**src/rtl/modq3259_pkg.sv**
```systemverilog
// Shared constants for arithmetic modulo q = 3259.
// Widths follow the worst-case bound of each datapath stage.
package modq3259_pkg;

    localparam int unsigned Q        = 3259;
    localparam int unsigned MU       = 5147;
    localparam int unsigned MU_SHIFT = 24;
    localparam int unsigned FOLD_C   = 837;

    localparam int unsigned W_COEF = 12;
    localparam int unsigned W_PROD = 24;
    localparam int unsigned W_FOLD = 22;
    localparam int unsigned W_RED  = 13;
    // f * MU peaks just above 2^34.
    localparam int unsigned W_MUP  = 35;
    localparam int unsigned W_QUOT = 11;

    typedef logic [W_COEF-1:0] coef_t;
    typedef logic [W_PROD-1:0] prod_t;
    typedef logic [W_FOLD-1:0] fold_t;
    typedef logic [W_RED-1:0]  red_t;

endpackage

```
**src/rtl/modmul_pipe_3259_if.sv**
```systemverilog
// Operand/result streaming channels of the mod-3259 multiplier.
interface modmul_pipe_3259_if
    import modq3259_pkg::*;
#(
    parameter int unsigned TAG_W = 4
);
    logic             in_valid;
    logic             in_ready;
    coef_t            in_a;
    coef_t            in_b;
    logic [TAG_W-1:0] in_tag;
    logic             out_valid;
    logic             out_ready;
    coef_t            out_r;
    logic [TAG_W-1:0] out_tag;

    modport master (
        output in_valid, in_a, in_b, in_tag, out_ready,
        input  in_ready, out_valid, out_r, out_tag
    );

    modport slave (
        input  in_valid, in_a, in_b, in_tag, out_ready,
        output in_ready, out_valid, out_r, out_tag
    );

endinterface

```
**src/rtl/barrett_reduce_3259_core.sv**
```systemverilog
// Combinational Barrett step: f < 2^22 -> r = f - floor(f*MU / 2^24)*q, with r < 2q.
module barrett_reduce_3259_core
    import modq3259_pkg::*;
(
    input  fold_t f_i,
    output red_t  r_o
);

    logic [W_MUP-1:0]  prod;
    logic [W_QUOT-1:0] t;
    fold_t             tq;

    assign prod = W_MUP'(f_i) * W_MUP'(MU);
    assign t    = W_QUOT'(prod >> MU_SHIFT);
    // t never exceeds floor(f/q), so the subtraction cannot wrap.
    assign tq   = W_FOLD'(t) * W_FOLD'(Q);
    assign r_o  = W_RED'(f_i - tq);

endmodule

```
**src/rtl/modmul_pipe_3259.sv**
```systemverilog
// Four-stage pipelined (a*b) mod 3259 with bubble-collapsing valid/ready flow control.
module modmul_pipe_3259
    import modq3259_pkg::*;
#(
    parameter int unsigned TAG_W = 4
) (
    input  logic               clk,
    input  logic               rst,
    modmul_pipe_3259_if.slave  bus,
    output logic               busy
);

    logic en1, en2, en3, en4;
    logic v1_q, v2_q, v3_q, v4_q;
    logic v1_d, v2_d, v3_d, v4_d;

    prod_t            p1_q, p1_d;
    fold_t            f2_q, f2_d;
    red_t             r3_q, r3_d;
    coef_t            o4_q, o4_d;
    logic [TAG_W-1:0] tag1_q, tag2_q, tag3_q, tag4_q;
    logic [TAG_W-1:0] tag1_d, tag2_d, tag3_d, tag4_d;

    red_t r3_calc;

    barrett_reduce_3259_core u_barrett (
        .f_i (f2_q),
        .r_o (r3_calc)
    );

    // Each stage may load if it is empty or the stage after it is moving.
    always_comb begin
        en4 = !v4_q || bus.out_ready;
        en3 = !v3_q || en4;
        en2 = !v2_q || en3;
        en1 = !v1_q || en2;
    end

    always_comb begin
        v1_d   = v1_q;
        v2_d   = v2_q;
        v3_d   = v3_q;
        v4_d   = v4_q;
        p1_d   = p1_q;
        f2_d   = f2_q;
        r3_d   = r3_q;
        o4_d   = o4_q;
        tag1_d = tag1_q;
        tag2_d = tag2_q;
        tag3_d = tag3_q;
        tag4_d = tag4_q;
        if (en1) begin
            v1_d   = bus.in_valid;
            p1_d   = W_PROD'(bus.in_a) * W_PROD'(bus.in_b);
            tag1_d = bus.in_tag;
        end
        if (en2) begin
            v2_d   = v1_q;
            f2_d   = W_FOLD'(p1_q[W_PROD-1:W_COEF]) * W_FOLD'(FOLD_C)
                   + W_FOLD'(p1_q[W_COEF-1:0]);
            tag2_d = tag1_q;
        end
        if (en3) begin
            v3_d   = v2_q;
            r3_d   = r3_calc;
            tag3_d = tag2_q;
        end
        if (en4) begin
            v4_d   = v3_q;
            o4_d   = (r3_q >= W_RED'(Q)) ? W_COEF'(r3_q - W_RED'(Q)) : W_COEF'(r3_q);
            tag4_d = tag3_q;
        end
    end

    always_ff @(posedge clk or posedge rst) begin
        if (rst) begin
            v1_q   <= 1'b0;
            v2_q   <= 1'b0;
            v3_q   <= 1'b0;
            v4_q   <= 1'b0;
            p1_q   <= '0;
            f2_q   <= '0;
            r3_q   <= '0;
            o4_q   <= '0;
            tag1_q <= '0;
            tag2_q <= '0;
            tag3_q <= '0;
            tag4_q <= '0;
        end else begin
            v1_q   <= v1_d;
            v2_q   <= v2_d;
            v3_q   <= v3_d;
            v4_q   <= v4_d;
            p1_q   <= p1_d;
            f2_q   <= f2_d;
            r3_q   <= r3_d;
            o4_q   <= o4_d;
            tag1_q <= tag1_d;
            tag2_q <= tag2_d;
            tag3_q <= tag3_d;
            tag4_q <= tag4_d;
        end
    end

    assign bus.in_ready  = en1;
    assign bus.out_valid = v4_q;
    assign bus.out_r     = o4_q;
    assign bus.out_tag   = tag4_q;
    assign busy          = v1_q | v2_q | v3_q | v4_q;

endmodule
```
**src/flat_wrapper.sv**
```systemverilog
// flat-port wrapper written by rule: the top's interface ports become plain ports
module modmul_pipe_3259_flat import modq3259_pkg::*;
#(
    parameter int unsigned TAG_W = 4
)
  (clk, rst, busy, bus_in_valid, bus_in_a, bus_in_b, bus_in_tag, bus_out_ready, bus_in_ready, bus_out_valid, bus_out_r, bus_out_tag);
  modmul_pipe_3259_if #(.TAG_W(TAG_W)) bus_i ();
  input  logic clk;
  input  logic rst;
  output logic busy;
  input wire logic [$bits(bus_i.in_valid)-1:0] bus_in_valid;
  input wire logic [$bits(bus_i.in_a)-1:0] bus_in_a;
  input wire logic [$bits(bus_i.in_b)-1:0] bus_in_b;
  input wire logic [$bits(bus_i.in_tag)-1:0] bus_in_tag;
  input wire logic [$bits(bus_i.out_ready)-1:0] bus_out_ready;
  output wire logic [$bits(bus_i.in_ready)-1:0] bus_in_ready;
  output wire logic [$bits(bus_i.out_valid)-1:0] bus_out_valid;
  output wire logic [$bits(bus_i.out_r)-1:0] bus_out_r;
  output wire logic [$bits(bus_i.out_tag)-1:0] bus_out_tag;
  assign bus_i.in_valid = bus_in_valid;
  assign bus_i.in_a = bus_in_a;
  assign bus_i.in_b = bus_in_b;
  assign bus_i.in_tag = bus_in_tag;
  assign bus_i.out_ready = bus_out_ready;
  assign bus_in_ready = bus_i.in_ready;
  assign bus_out_valid = bus_i.out_valid;
  assign bus_out_r = bus_i.out_r;
  assign bus_out_tag = bus_i.out_tag;
  modmul_pipe_3259 #(.TAG_W(TAG_W)) u_core (.clk(clk), .rst(rst), .bus(bus_i), .busy(busy));
endmodule
```
**config.mk**
```make
export PLATFORM = ihp-sg13g2
export DESIGN_NAME = modmul_pipe_3259_flat
export DESIGN_NICKNAME = d
export VERILOG_FILES = /design/src/rtl/modq3259_pkg.sv /design/src/rtl/modmul_pipe_3259_if.sv /design/src/rtl/barrett_reduce_3259_core.sv /design/src/rtl/modmul_pipe_3259.sv /design/src/flat_wrapper.sv
export SDC_FILE = /design/constraint.sdc
export NUM_CORES = 1
export LEC_CHECK = 0
export BUFFER_PORTS_ARGS = -buffer_cell sg13g2_buf_2
export CAP_MARGIN = 10
export CORE_ASPECT_RATIO = 0.75
export CORE_MARGIN = 24
export CORE_UTILIZATION = 40
export CTS_BUF_LIST = sg13g2_buf_8
export DETAILED_ROUTE_END_ITERATION = 12
export PLACE_DENSITY = 0.6
export SLEW_MARGIN = 20
export SYNTH_ARGS = -nofsm -noshare
export SYNTH_HDL_FRONTEND = slang
export SYNTH_SLANG_ARGS = --single-unit
```
**constraint.sdc**
```tcl
create_clock -name clk -period 9.6 [get_ports clk]
set_input_delay 1.92 -clock clk [delete_from_list [all_inputs] [get_ports clk]]
set_output_delay 1.92 -clock clk [all_outputs]
set_load 0.01 [all_outputs]
```
==> results.yml, run 1 <==
floorplanning:
  die-area_mm2: 0.1351
  floorplan.initialDensity_pct: 40.65
  die_h_um: 324.3
  die-width_um: 416.4
  fp-row-count: 72
  num_io_pins: 51
  floorplan.core_area_mm2: 0.1002
  nWellTaps: 0
sta:
  fin_crit_sh_pct: 65.17
  final_hold_viol_count: 0
  fin_ws_ns: 3.343
  rsz0062_at_grt: "false"
  drv_slew: 0
  drv_fanout: 1
  finClkSkew_ns: 0.01159
  setup_viol: 0
  slew_headroom_pct: 75.00
  fin_crit_ns: 6.257
  worstMarginPinSlew_ns: 0.6268
  setup_tns_ns: 0
  max_freq_ghz: 0.1598
critical_path:
  critPathMaxFanout: 8
  r2r_setup_slack_ns: 3.34
  r2r-end: "u_core.r3_q[12]"
  r2r-start: "u_core.f2_q[17]"
  reg2reg_depth: 33
  slowest_stage: "xnor2_1"
  crit_top_cell: "xnor2_1"
  critPathLaunch: "u_core.f2_q[17]"
  crit_path_start_kind: "flop"
  max_stage_delay_ns: 0.33
  critPathArrivalTime_ns: 6.38
  worstPathRequired_ns: 9.72
  cp-end-kind: "flop"
  criticalPathCategory: "reg2reg"
clocking:
  clock_path_buffers: 2
  tritoncts: "built"
  cts_hold_buf: 0
  cts_resized: 0
  clock-sinks: 91
  cts_made_buffers: 17
  cts_setup_buffers: 0
  clk_pin_slew_ns: 0.03
  cts_root_buf: "buf_8"
  htree_levels: 4
  clk_latency_ns: 0.24
placement:
  port_buffers: 50
  gp_congestion: 0.4976
  placed_cell_area_mm2: 0.03871
  dp_hpwl_mm: 74.80
  place_ws_ns: 3.501
synthesis:
  syn_area_mm2: 0.04073
  synth_cells: 3678
  avgSynthCellArea_um2: 11.07
  syn-num-nets: 3710
  yosysSeqAreaShare_pct: 10.95
  ys.flop_type: "dfrbpq_1"
  ys_ff_latch: 91
  yosysWarnings: 1
  synth_cell_types: 38
global_route:
  grt_pass1_wl_mm: 141.7
  grt_pass1_vias: 23260
  antenna_found_initial: 0
  grt-ovfl-total: 0
  grt_start_max_net_pins: 17
  track_usage_pct: 8.411
hold_path:
  hold_class: "reg2reg"
  hp-start: "u_core.bus.out_r[5]"
  whs_path_depth: 2
  hold_end: "u_core.bus.out_r[5]"
outcome:
  failed_checks: "max-fanout violations"
  outcome: "finished with violations"
routing:
  via_count: 22740
  drt-initial-drc-count: 1122
  avgRoutedWirePerCell_um: 24.91
  dr.pass1.iters: 5
  avgViaCountPerCell: 6.362
  ant_nets: 0
  drt_wl_total_mm: 89.04
  drc: 0
cells_and_area:
  final_cell_area_mm2: 0.03914
  drive_above_1_share_pct: 2.685
  layout.nets: 3604
  area_growth_pct: -3.903
  antennaDiodeCount: 0
  postLayoutCoreUtil_pct: 39.06
run:
  maxCapViolations: 0
[layout make-up]
cell class	instances	area, µm²
Timing Repair Buffer	301	2275
Inverter	102	562.5
Clock inverter	5	27.22
Multi-Input combinational cell	3059	31410
Sequential cell	91	4458
Clock buffer	17	401.0
Fill cell	6749	61060
[synthesized netlist by cell type (25+ instances only)]
library cell	count	area share (%)
buf_1	280	5.0
a21oi_1	308	6.9
buf_8	38	2.2
o21ai_1	366	8.2
a21o_1	86	2.7
dfrbpq_1	91	11
nor2_1	311	5.5
nand3b_1	30	0.94
nand4_1	25	0.67
xnor2_1	440	16
or2_1	98	2.2
nor3_1	79	1.8
inv_1	98	1.3
nand2b_1	126	2.8
mux2_1	55	2.5
nor2b_1	85	1.9
xor2_1	141	5.0
buf_4	44	1.6
and2_1	123	2.7
buf_2	60	1.3
nand2_1	455	8.1
nand3_1	89	2.0
a22oi_1	65	1.7
a221oi_1	73	2.6
[registers in the layout, summed over array words and instances (netlist names)]
name	cells
u_core.v3_q	1
u_core.p1_q	24
u_core.bus.out_r	12
u_core.v1_q	1
u_core.r3_q	13
u_core.bus.out_tag	4
u_core.tag1_q	4
u_core.tag3_q	4
u_core.bus.out_valid	1
u_core.v2_q	1
u_core.f2_q	22
u_core.tag2_q	4
[layer usage]
layer	up-vias	GRT usage (%)	wire, µm
Metal1	11990	-	-
Metal2	10370	16.34	38550
Metal3	383	17.08	48740
Metal4	4	0.04289	1709
Metal5	-	0	50
[layout by cell type, fill, tap and decap left out, types with 23 or more instances in the layout]
| cell | synthesis | layout |
|---|---|---|
| and3_1 | 23 | 23 |
| xnor2_1 | 440 | 440 |
| a221oi_1 | 73 | 73 |
| nand3b_1 | 30 | 30 |
| nor3_1 | 79 | 79 |
| o21ai_1 | 366 | 366 |
| a21oi_1 | 308 | 308 |
| nor4_1 | 24 | 24 |
| or2_1 | 98 | 98 |
| nand2b_1 | 126 | 126 |
| nor2b_1 | 85 | 85 |
| nor2_1 | 311 | 311 |
| buf_2 | 60 | 50 |
| nand2_1 | 455 | 455 |
| dfrbpq_1 | 91 | 91 |
| and2_1 | 123 | 123 |
| mux2_1 | 55 | 55 |
| buf_1 | 280 | 251 |
| a22oi_1 | 65 | 65 |
| inv_1 | 98 | 103 |
| nand4_1 | 25 | 25 |
| a21o_1 | 86 | 86 |
| xor2_1 | 141 | 141 |
| nand3_1 | 89 | 89 |
[worst max-delay path: cells and delay by family, from the launching register on]
family	cells	cell delay, ns
AO/OA/AOI/OAI	8	1.22
multiplexers	1	0.12
AND/OR/NAND/NOR	10	1.63
flip-flops	1	0.24
XOR/XNOR	9	2.07
buffers and inverters	5	0.84
[worst max path at each step]
stage / to / cells past startpoint / slack [ns]
6_report: u_core.r3_q[12] / 33 / 3.34
5_1_grt: u_core.r3_q[12] / 33 / 2.75
4_1_cts: u_core.r3_q[12] / 33 / 3.46
3_5_place_dp: u_core.r3_q[12] / 33 / 3.50
3_3_place_gp: u_core.r3_q[12] / 32 / 3.71
2_1_floorplan: u_core.p1_q[22] / 31 / 4.47
[through the flow]
stage / hold WS (ns) / instances
2_1_floorplan: 0.2702 / 3678
3_3_place_gp: 0.2771 / 3553
6_report: 0.2823 / 3575
3_5_place_dp: 0.2771 / 3553
5_1_grt: 0.3094 / 3575
4_1_cts: 0.2882 / 3575
[logic make-up (layout without fill, tap and decap cells)]
| group | count (synthesis) | count (layout) | share of synthesized area (%) |
|---|---|---|---|
| buf+inv | 528 | 425 | 11.92 |
| xor+xnor | 581 | 581 | 20.71 |
| compound gates | 906 | 906 | 22.32 |
| flops | 91 | 91 | 10.95 |
| mux | 55 | 55 | 2.450 |
| simple gates | 1517 | 1517 | 31.66 |
Power of run 1 is not shown: default switching activity piles up to over one toggle a cycle in this logic, so the estimate is an artifact.
==> inputs of run 2 (changes only) <==
- PLACE_DENSITY: 0.6 -> 0.62
- clock period: 9.6 -> 5.25 ns (I/O delays scaled with it)
==> results.yml, run 2 (same netlist as run 1, synthesis figures left out) <==
global_route:
  grt_pass1_wl_mm: 146.9
  grt-ovfl-total: 0
  antenna_found_initial: 0
  grt_pass1_vias: 23590
  track_usage_pct: 8.755
  grt_start_max_net_pins: 17
critical_path:
  critPathLaunch: "u_core.f2_q[11]"
  reg2reg_depth: 36
  crit_path_start_kind: "flop"
  r2r_setup_slack_ns: 0.34
  slowest_stage: "dfrbpq_2"
  r2r-start: "u_core.f2_q[11]"
  critPathArrivalTime_ns: 5.04
  criticalPathCategory: "reg2reg"
  critPathMaxFanout: 8
  max_stage_delay_ns: 0.26
  crit_top_cell: "xnor2_1"
  cp-endpoint: "u_core.r3_q[12]"
  r2r-end: "u_core.r3_q[12]"
  worstPathRequired_ns: 5.37
  cp-end-kind: "flop"
placement:
  place_ws_ns: 0.09321
  port_buffers: 50
  placed_cell_area_mm2: 0.03993
  gp_congestion: 0.5303
  dp_hpwl_mm: 78.38
sta:
  drv_slew: 0
  fin_crit_sh_pct: 93.58
  fin_crit_ns: 4.913
  final_hold_viol_count: 0
  max_freq_ghz: 0.2035
  fin_ws_ns: 0.3371
  slew_headroom_pct: 79.74
  drv_fanout: 1
  worstMarginPinSlew_ns: 0.5081
  setup_viol: 0
  finClkSkew_ns: 0.006953
floorplanning:
  nWellTaps: 0
  die-width_um: 416.4
  floorplan.core_area_mm2: 0.1002
  die-area_mm2: 0.1351
  die_h_um: 324.3
  num_io_pins: 51
  fp-row-count: 72
  floorplan.initialDensity_pct: 40.65
cells_and_area:
  final_cell_area_mm2: 0.04134
  layout_commonest_cell: "nand2_1"
  layout.nets: 3828
  drive_above_1_share_pct: 6.449
  area_growth_pct: 1.515
  top_regs: "u_core.p1_q x24, u_core.f2_q x22, u_core.r3_q x13"
  top_register: "u_core.p1_q"
  largest_reg_flops: 24
  nFillCells: 6653
  postLayoutCoreUtil_pct: 41.26
  final_cell_mix: "nand2_1 (452), xnor2_1 (440), buf_1 (369), o21ai_1 (366), nor2_1 (310)"
  antennaDiodeCount: 0
routing:
  via_count: 23750
  drc: 0
  dr.pass1.iters: 5
  avgViaCountPerCell: 6.252
  avgRoutedWirePerCell_um: 24.59
  drt_wl_total_mm: 93.43
  drt-initial-drc-count: 1124
  ant_nets: 0
outcome:
  failed_checks: "max-fanout violations"
  outcome: "finished with violations"
clocking:
  cts_root_buf: "buf_8"
  clk_pin_slew_ns: 0.03
  clk_latency_ns: 0.24
  tritoncts: "built"
  cts_made_buffers: 17
  clock-sinks: 91
  htree_levels: 4
  clock_path_buffers: 2
hold_path:
  hold_class: "reg2reg"
  whs_path_depth: 2
run:
  maxCapViolations: 0
==> run 2: layout make-up <==
class	instances	area (µm²)	share of cell area, %
Multi-Input combinational cell	3059	31570	76.35
Sequential cell	91	4473	10.82
Timing Repair Buffer	525	4307	10.42
Inverter	102	567.9	1.374
Clock buffer	17	401.0	0.9699
Clock inverter	5	27.22	0.06583
==> run 2: how the worst min path moves through the flow <==
stage,slack (ns),from,endpoint
6_report,0.29,u_core.bus.out_r[10],u_core.bus.out_r[10]
5_1_grt,0.30,u_core.bus.out_r[10],u_core.bus.out_r[10]
4_1_cts,0.29,u_core.bus.out_r[3],u_core.bus.out_r[3]
3_5_place_dp,0.28,u_core.bus.out_r[10],u_core.bus.out_r[10]
3_3_place_gp,0.27,u_core.bus.out_r[4],u_core.bus.out_r[4]
2_1_floorplan,0.27,u_core.v2_q,u_core.v3_q
==> run 2: metal layers <==
layer   vias up  wire [µm]  track usage [%]
Metal3      472      48530            17.14
Metal1    12450          -                -
Metal4       37       2148          0.08272
Metal5        -        998           0.2620
Metal2    10790      41760            17.44
==> run 2: worst max-delay path: cells and delay by family, from the launching register on <==
kind                   cells  cell delay (ns)
AO/OA/AOI/OAI              7             0.90
XOR/XNOR                  11             1.55
flip-flops                 1             0.26
AND/OR/NAND/NOR            8             0.84
buffers and inverters      8             1.02
multiplexers               2             0.22
==> run 2: what timing repair did <==
action	CTS	global route
setup buffers	0	84
gates resized for setup	0	90
hold buffers	0	0
endpoints found under the setup margin	0	5
==> run 2: per-stage QoR <==
step | TNS, ns | hold WS (ns) | std cells
6_report | 0 | 0.2885 | 3799
5_1_grt | -0.07032 | 0.2996 | 3799
4_1_cts | 0 | 0.2898 | 3715
3_5_place_dp | 0 | 0.2792 | 3693
3_3_place_gp | 0 | 0.2744 | 3693
2_1_floorplan | 0 | 0.2702 | 3678
Power of run 2 is left out for the same reason.
